`src/rtl/cs_mir_pipe.sv`:
```
// Microinstruction register: latches control-store words and slices them into datapath control fields.
// Latency: an accepted word reaches the field outputs the following cycle; full rate while unstalled.
// Backpressure: SKID_EN=1 keeps a registered ready that drops only when both entries hold; SKID_EN=0 passes ready through.
module cs_mir_pipe #(
    parameter int REG_W   = 6,
    parameter int ALU_W   = 4,
    parameter int COND_W  = 3,
    parameter int ADDR_W  = 11,
    parameter int SKID_EN = 1,
    parameter int CNT_W   = 16,
    localparam int INSTR_W = 3*REG_W + 5 + ALU_W + COND_W + ADDR_W
) (
    input  logic                CS_MIR_CLOCK_50,
    input  logic                CS_MIR_RESET_InHigh,
    input  logic                CS_MIR_clear_InLow,
    input  logic [INSTR_W-1:0]  CS_MIR_INSTRUCTION_data_InBUS,
    input  logic                CS_MIR_INSTRUCTION_valid_In,
    output logic                CS_MIR_INSTRUCTION_ready_Out,
    input  logic                CS_MIR_ready_In,
    output logic                CS_MIR_valid_Out,
    output logic [REG_W-1:0]    CS_MIR_A_data_OutBUS,
    output logic                CS_MIR_AMUX_data_Out,
    output logic [REG_W-1:0]    CS_MIR_B_data_OutBUS,
    output logic                CS_MIR_BMUX_data_Out,
    output logic [REG_W-1:0]    CS_MIR_C_data_OutBUS,
    output logic                CS_MIR_CMUX_data_Out,
    output logic                CS_MIR_RD_data_Out,
    output logic                CS_MIR_WR_data_Out,
    output logic [ALU_W-1:0]    CS_MIR_ALU_data_OutBUS,
    output logic [COND_W-1:0]   CS_MIR_COND_data_OutBUS,
    output logic [ADDR_W-1:0]   CS_MIR_ADDRESS_data_OutBUS,
    output logic [CNT_W-1:0]    CS_MIR_STALL_count_OutBUS
);

    typedef struct packed {
        logic [REG_W-1:0]  a;
        logic              amux;
        logic [REG_W-1:0]  b;
        logic              bmux;
        logic [REG_W-1:0]  c;
        logic              cmux;
        logic              rd;
        logic              wr;
        logic [ALU_W-1:0]  alu;
        logic [COND_W-1:0] cond;
        logic [ADDR_W-1:0] addr;
    } mir_t;

    typedef enum logic [1:0] {
        ST_EMPTY = 2'd0,
        ST_ONE   = 2'd1,
        ST_FULL  = 2'd2
    } state_t;

    state_t             state;
    logic [INSTR_W-1:0] main_q;
    logic [INSTR_W-1:0] skid_q;
    logic               rdy_q;
    logic [CNT_W-1:0]   stall_q;
    logic               valid;
    logic               ready;
    logic               accept;
    logic               transfer;
    mir_t               mir;

    assign valid    = (state != ST_EMPTY);
    assign ready    = (SKID_EN != 0) ? rdy_q : (~valid | CS_MIR_ready_In);
    assign accept   = CS_MIR_INSTRUCTION_valid_In & ready;
    assign transfer = valid & CS_MIR_ready_In;

    // Without a skid entry, ONE with accept but no transfer cannot occur, so FULL is unreachable.
    always_ff @(posedge CS_MIR_CLOCK_50) begin
        if (CS_MIR_RESET_InHigh) begin
            state   <= ST_EMPTY;
            main_q  <= '0;
            skid_q  <= '0;
            rdy_q   <= 1'b1;
            stall_q <= '0;
        end else if (!CS_MIR_clear_InLow) begin
            state <= ST_EMPTY;
            rdy_q <= 1'b1;
        end else begin
            if (valid && !CS_MIR_ready_In && (stall_q != '1))
                stall_q <= stall_q + 1'b1;
            case (state)
                ST_EMPTY: begin
                    if (accept) begin
                        state  <= ST_ONE;
                        main_q <= CS_MIR_INSTRUCTION_data_InBUS;
                    end
                end
                ST_ONE: begin
                    if (accept && transfer) begin
                        main_q <= CS_MIR_INSTRUCTION_data_InBUS;
                    end else if (accept) begin
                        state  <= ST_FULL;
                        skid_q <= CS_MIR_INSTRUCTION_data_InBUS;
                        rdy_q  <= 1'b0;
                    end else if (transfer) begin
                        state <= ST_EMPTY;
                    end
                end
                ST_FULL: begin
                    if (transfer) begin
                        state  <= ST_ONE;
                        main_q <= skid_q;
                        rdy_q  <= 1'b1;
                    end
                end
                default: begin
                    state <= ST_EMPTY;
                    rdy_q <= 1'b1;
                end
            endcase
        end
    end

    // An empty register presents an all-zero NOP on every field.
    assign mir = valid ? main_q : '0;

    assign CS_MIR_INSTRUCTION_ready_Out = ready;
    assign CS_MIR_valid_Out             = valid;
    assign CS_MIR_A_data_OutBUS         = mir.a;
    assign CS_MIR_AMUX_data_Out         = mir.amux;
    assign CS_MIR_B_data_OutBUS         = mir.b;
    assign CS_MIR_BMUX_data_Out         = mir.bmux;
    assign CS_MIR_C_data_OutBUS         = mir.c;
    assign CS_MIR_CMUX_data_Out         = mir.cmux;
    assign CS_MIR_RD_data_Out           = mir.rd;
    assign CS_MIR_WR_data_Out           = mir.wr;
    assign CS_MIR_ALU_data_OutBUS       = mir.alu;
    assign CS_MIR_COND_data_OutBUS      = mir.cond;
    assign CS_MIR_ADDRESS_data_OutBUS   = mir.addr;
    assign CS_MIR_STALL_count_OutBUS    = stall_q;

endmodule
```
`config.mk`:
```
export PLATFORM = ihp-sg13g2
export DESIGN_NAME = cs_mir_pipe
export DESIGN_NICKNAME = d
export VERILOG_FILES = /design/src/rtl/cs_mir_pipe.sv
export SDC_FILE = /design/constraint.sdc
export NUM_CORES = 1
export LEC_CHECK = 0
export ABC_CLOCK_PERIOD_IN_PS = 2200
export BUFFER_PORTS_ARGS = -buffer_cell sg13g2_buf_4
export CORE_MARGIN = 25
export CORE_UTILIZATION = 35
export DETAILED_ROUTE_END_ITERATION = 8
export SETUP_SLACK_MARGIN = 0.5
export SYNTH_ARGS = -nofsm -noshare
export SYNTH_HDL_FRONTEND = slang
export SYNTH_SLANG_ARGS = --single-unit
export TNS_END_PERCENT = 30
```
`constraint.sdc`:
```
create_clock -name CS_MIR_CLOCK_50 -period 2.2 [get_ports CS_MIR_CLOCK_50]
set_clock_uncertainty 0.2 [all_clocks]
set_input_delay 0.11 -clock CS_MIR_CLOCK_50 [delete_from_list [all_inputs] [get_ports CS_MIR_CLOCK_50]]
set_output_delay 0.11 -clock CS_MIR_CLOCK_50 [all_outputs]
set_load 0.005 [all_outputs]
```
==> out/results.tsv, run 1 <==
stage	metric	value	unit
status	status	finished with violations	
status	violated checks	max-fanout violations	
setup_path	Critical Path RT	2.17	ns
drt	DRT iter0 DRCs	167	
timing	worst-margin pin slew	0.348	ns
logic_synthesis	Syn Inst Count	583	
logic_synthesis	Yosys top cell area share	50.7	%
logic_synthesis	warnings from Yosys	1	
floorplan	DIE WIDTH	217	um
drt	DR WL Metal3	8630	um
logic_synthesis	Top FF cell, synth	dfrbpq_1	
logic_synthesis	Mapped Area	9760	um2
logic_synthesis	most numerous cell in the Yosys netlist	dfrbpq_1	
clock_network	clock slew seen by the registers of the worst setup and hold paths	0.03	ns
power	Cell Pwr Density	339	nW/um2
setup_path	CP max stage cell	buf_1	
layout	Finished Cell Area	13600	um2
layout	final core occ	50.2	%
floorplan	chip height	217	um
timing	period utilisation layout	72.5	%
layout	n_diodes	0	
global_routing	grt total ovfl	0	
setup_path	crit-path cells	nand2b_1 > buf_1 > buf_1 > mux2_1 > nor2b_1 > a221oi_1	
timing	unrepaired setup endpoints after global routing	yes	
global_routing	overall routing resource usage	5.87	%
drt	Routed WL	20400	um
drt	WL Metal4	215	um
timing	Final Worst Setup Slack	0.605	ns
setup_path	critical path capture point type	flop	
floorplan	# IOs	105	
placement	dpl cell area	11900	um2
global_routing	vias in the first global route	4801	
logic_synthesis	top cells by area, synth	dfrbpq_1, mux2_1, a221oi_1	
floorplan	Die ar.	47100	um2
clock_network	Clock Latency Late Sink	0.30	ns
logic_synthesis	Syn Area/Cell	16.7	um2
floorplan	Well Taps	0	
clock_network	Num CTS Buffers	17	
setup_path	CP max stage delay	0.27	ns
setup_path	Worst setup SP type	flop	
drt	vias per cell	5.18	
drt	Residual DRC	0	
drt	total number of vias	4557	
global_routing	initial antenna violation count	0	
placement	pre-CTS WS	0.455	ns
timing	Final min period	1.59	ns
logic_synthesis	Yosys reg bits	101	
drt	drt first pass iters	4	
placement	GP Congestion	0.499	
job	MaxCap Viol Count	0	
worst_hold_path	Hold Path Class	reg -> reg	
timing	setup TNS	0	ns
placement	PortBufs	104	
clock_network	Bufs on Longest Clock Path	2	
logic_synthesis	Cell variety after synth	31	
setup_path	critical path class	reg -> reg	
layout	Area growth syn-to-layout	38.9	%
timing	# setup viols final	0	
drt	Routed WL per cell	23.3	um
global_routing	largest net degree at the start of global routing	17	
setup_path	Worst Path Arrival	1.56	ns
drt	wl on Metal2	11600	um
timing	max-slew violation count	0	
clock_network	CTS tree	built	
clock_network	CTS sink cnt	101	
timing	Rel. slew slack	86.1	%
layout	Nets	916	
logic_synthesis	commonest cells in the synthesized netlist	dfrbpq_1, a21oi_1, nor2_1	
logic_synthesis	register area share after synthesis	50.7	%
setup_path	Worst Path Max Fanout	8	
timing	final hold violations	0	
global_routing	first-pass GRT wire length	32000	um
drt	DRT antenna net count	0	
floorplan	initial core utilization	36.2	%
timing	fmax	0.627	GHz
power	leakage	923	nW
clock_network	clk root buf	buf_8	
clock_network	H-tree levels	4	
placement	Post-DP HPWL	16000	um
layout	fraction of layout cells with a size suffix above 1	15.6	%
timing	WHS	0.104	ns
power	maximum VDD drop	3530	uV
logic_synthesis	biggest area consumer among synthesized cells	dfrbpq_1	
floorplan	core area	27000	um2
timing	max-fanout violation count	1	
setup_path	CP dominant cell by count	buf_1	
floorplan	row cnt	43	
[through the flow]
stage,total power [mW],cells
final,4.59,879
after floorplan,2.79,683
after global placement,2.90,801
after CTS,4.62,879
after detailed placement,2.90,801
after global routing,4.74,879
[flip-flops by register name, summed over array words and instances, names as in the netlist]
register and flops:
main_q 41, skid_q 41, CS_MIR_STALL_count_OutBUS 16, state 2, CS_MIR_INSTRUCTION_ready_Out 1
[final cells by class]
class                           count  area, um2
Multi-Input combinational cell    381       3980
Clock inverter                     11       59.9
Timing Repair Buffer              219       2810
Sequential cell                   101       4950
Inverter                           49        279
Tie cell                          101        733
Fill cell                        1573      13400
Clock buffer                       17        749
[routing by layer]
metal / global-route usage [%] / share of wire [%]
Metal2: 15.3 / 57
Metal4: 0 / 1.1
Metal3: 8.89 / 42
Metal5: 0 / 0
[what timing repair did]
action	in CTS	in global routing
gates resized for setup	3	8
setup endpoints to repair	54	63
setup buffers	4	0
endpoints found under the hold margin	99	0
hold buffers	46	0
pin swaps	2	0
[worst paths after layout]
path | start | end | slack [ns] | depth (start not counted)
setup / recovery | state[0] | main_q[40] | 0.61 | 6
hold / removal | skid_q[22] | skid_q[22] | 0.10 | 2
setup reg to reg | state[0] | main_q[40] | 0.61 | 6
hold reg to reg | skid_q[22] | skid_q[22] | 0.10 | 2
[critical path, delay by kind of cell, from the launching register on]
family,cells,cell delay [ns]
and+or+nand+nor,2,0.22
AOI/OAI and AO/OA,1,0.08
DFF,1,0.23
buffers and inverters,2,0.51
muxes,1,0.21
[cell families after synthesis]
logic type             after synthesis  share of synthesized area, %
multiplexers                        43                          7.99
buffers and inverters              100                          8.42
AND/OR/NAND/NOR                    231                          20.4
flip-flops                         101                          50.7
AO/OA/AOI/OAI                      107                          12.4
other                                1                        0.0744
[layout by cell type (no fill, tap or decap), types with 46 or more instances in the layout]
cell	n
a21oi_1	53
dlygate4sd3_1	46
nor2_1	52
inv_1	59
buf_1	58
nand2b_1	47
nand2_1	48
tiehi	101
dfrbpq_1	100
buf_4	106
[power breakdown]
group	internal, mW	total [mW]	switching [mW]
clock	1.10	1.66	0.554
sequential	2.57	2.58	0.0113
combinational	0.189	0.357	0.168
Note: power is estimated with default switching activity, not from simulation.
==> run 2, diff against run 1 <==
--- a/config.mk
+++ b/config.mk
@@ -5,7 +5,7 @@
 export SDC_FILE = /design/constraint.sdc
 export NUM_CORES = 1
 export LEC_CHECK = 0
-export ABC_CLOCK_PERIOD_IN_PS = 2200
+export ABC_CLOCK_PERIOD_IN_PS = 1700
 export BUFFER_PORTS_ARGS = -buffer_cell sg13g2_buf_4
 export CORE_MARGIN = 25
 export CORE_UTILIZATION = 35
==> constraint.sdc (replaced) <==
create_clock -name CS_MIR_CLOCK_50 -period 1.7 [get_ports CS_MIR_CLOCK_50]
set_clock_uncertainty 0.2 [all_clocks]
set_input_delay 0.085 -clock CS_MIR_CLOCK_50 [delete_from_list [all_inputs] [get_ports CS_MIR_CLOCK_50]]
set_output_delay 0.085 -clock CS_MIR_CLOCK_50 [all_outputs]
set_load 0.005 [all_outputs]
==> run 2 against run 1 <==
The flow finishes with violations (negative hold slack, max-fanout violations). Sequential share of layout area is 1.4 points lower. Count of clock-buffer cells in the layout stayed put. Non-clock buffer count is 32 higher. Fmax is 16% higher. Routed wire length is 3.0% higher. Sequential power is 29% higher. Worst hold slack worse by 0.21 ns. Via count is 3.9% higher. Cell area is 4.4% higher. Flip-flop and latch count stayed put. Global-route usage is 0.16 points higher. Critical path type unchanged. Largest cell class unchanged.
==> out/results.tsv, run 2 (same netlist as run 1, synthesis figures left out) <==
stage	metric	value	unit	change
drt	WL Metal4	428	um	+99%
timing	max-fanout violation count	1		unchanged
power	leakage	903	nW	-2.2%
power	Cell Pwr Density	424	nW/um2	+25%
setup_path	critical path class	reg -> reg		
floorplan	DIE WIDTH	217	um	unchanged
global_routing	first-pass GRT wire length	32600	um	+1.9%
floorplan	Die ar.	47100	um2	unchanged
timing	period utilisation layout	81.1	%	+8.6 points
setup_path	critical path capture point type	flop		
setup_path	CP max stage delay	0.20	ns	-0.07 ns
floorplan	initial core utilization	36.2	%	unchanged
timing	max-slew violation count	0		unchanged
placement	DP Cell Count	808		+0.87%
clock_network	clock slew seen by the registers of the worst setup and hold paths	0.03	ns	about the same
floorplan	chip height	217	um	unchanged
clock_network	cts hold-fix bufs	47		+2.2%
setup_path	number of cells on the worst reg-to-reg path	9		+3
global_routing	overall routing resource usage	6.02	%	+0.16 points
clock_network	CTS sink cnt	101		unchanged
floorplan	# IOs	105		unchanged
setup_path	WP buf/inv	5		+3
clock_network	Num CTS Buffers	17		unchanged
setup_path	Worst Path Arrival	1.33	ns	-0.23 ns
timing	Final min period	1.38	ns	-0.216 ns
status	violated checks	negative hold slack, max-fanout violations		
timing	fmax	0.725	GHz	+16%
setup_path	Critical Path RT	1.65	ns	-0.52 ns
layout	most common cell after layout, fill and taps aside	buf_4		
setup_path	CP max stage cell	dfrbpq_2		
drt	drt first pass iters	4		unchanged
worst_hold_path	hold path depth	5		+3
floorplan	Well Taps	0		unchanged
setup_path	crit-path cells	nor2_2 > buf_8 > inv_8 > o21ai_1 > o21ai_1 > buf_1 > buf_2 > buf_8 > a221oi_1		
power	maximum VDD drop	5340	uV	+51%
layout	Finished Layout Cells	911		+3.6%
setup_path	Worst Path Max Fanout	7		-1
timing	WHS	-0.103	ns	-0.207 ns
layout	Area growth syn-to-layout	45.0	%	
drt	Routed WL per cell	23.1	um	-0.59%
timing	unrepaired setup endpoints after global routing	yes		
layout	fraction of layout cells with a size suffix above 1	20.6	%	+5.1 points
placement	PortBufs	104		unchanged
layout	most frequent cells in the layout	buf_4, tiehi, dfrbpq_1, inv_1, buf_1		
worst_hold_path	Hold Path Class	in -> reg		
floorplan	core area	27000	um2	unchanged
drt	DRT antenna net count	0		unchanged
setup_path	Worst setup SP type	flop		
drt	DR WL Metal3	9010	um	+4.3%
setup_path	Stages on worst setup path	9		+3
global_routing	vias in the first global route	4954		+3.2%
layout	n_diodes	0		unchanged
job	MaxCap Viol Count	0		unchanged
drt	Routed WL	21100	um	+3.0%
status	status	finished with violations		
drt	DRT iter0 DRCs	262		+57%
drt	total number of vias	4735		+3.9%
global_routing	largest net degree at the start of global routing	17		unchanged
timing	final hold violations	2		+2
timing	worst-margin pin slew	0.233	ns	-0.115 ns
floorplan	row cnt	43		unchanged
layout	Nets	948		+3.5%
clock_network	Clock Latency Late Sink	0.30	ns	about the same
global_routing	grt total ovfl	0		unchanged
global_routing	initial antenna violation count	0		unchanged
clock_network	CTS tree	built		
clock_network	Bufs on Longest Clock Path	2		unchanged
clock_network	clk root buf	buf_8		
timing	Rel. slew slack	90.7	%	+4.6 points
drt	Residual DRC	0		unchanged
placement	Post-DP HPWL	16300	um	+2.2%
drt	vias per cell	5.20		+0.26%
placement	GP Congestion	0.497		-0.56%
drt	wl on Metal2	11600	um	about the same
clock_network	H-tree levels	4		unchanged
timing	# setup viols final	0		unchanged
timing	setup TNS	0	ns	unchanged
setup_path	Crit path max-delay family	buffers and inverters		
[run 2: cell count changes in the layout (fill, tap and decap cells not counted), sizes merged]
cell and change:
dlygate4sd2 +1, buf +31
[run 2: area by class of cell]
| class | count | area (um2) |
|---|---|---|
| Clock buffer | 17 | 749 |
| Timing Repair Buffer | 251 | 3330 |
| Multi-Input combinational cell | 381 | 4040 |
| Sequential cell | 101 | 4960 |
| Tie cell | 101 | 733 |
| Inverter | 49 | 279 |
| Fill cell | 1525 | 12800 |
| Clock inverter | 11 | 59.9 |
[run 2: worst min-delay path: cells and delay by family]
family	cells	cell delay, ns
AOI/OAI and AO/OA	1	0.07
buffers and inverters	2	0.09
and+or+nand+nor	2	0.11
[run 2: per-stage QoR]
step	hold WS [ns]	worst slack (ns)	total power [mW]	instance area, um2	utilization, %
finish	-0.103	0.321	6.00	14200	52.4
global route	-0.110	0.234	6.20	14200	52.4
CTS	-0.121	0.325	6.02	13800	51.2
detailed placement	0.0606	0.189	3.77	12000	44.5
global placement	0.0568	0.220	3.76	12000	44.5
floorplan	-0.00924	0.461	3.61	10500	-
[run 2: worst paths after layout]
path | startpoint | endpoint | slack [ns]
max | state[0] | main_q[31] | 0.32
min | CS_MIR_INSTRUCTION_valid_In | state[1] | -0.10
max reg2reg | state[0] | main_q[31] | 0.32
min reg2reg | CS_MIR_STALL_count_OutBUS[6] | CS_MIR_STALL_count_OutBUS[6] | 0.10
[run 2: where the power goes]
group | internal, mW | switching (mW)
Combinational | 0.280 | 0.228
Clock | 1.43 | 0.722
Sequential | 3.32 | 0.0152
Total | 5.03 | 0.965
[run 2: routing by layer]
metal   vias up  global-route usage [%]  share of wire, %
Metal5        -                       0              0.11
Metal2     2064                    15.4                55
Metal3       67                    9.35                43
Metal4        2                       0               2.0
Metal1     2602                       -                 -
[run 2: what timing repair did]
action                                 CTS  global route
setup endpoints to repair              138           137
gates resized for setup                 35            36
setup buffers                           10            18
pin swaps                                9            18
endpoints found under the hold margin   97             2
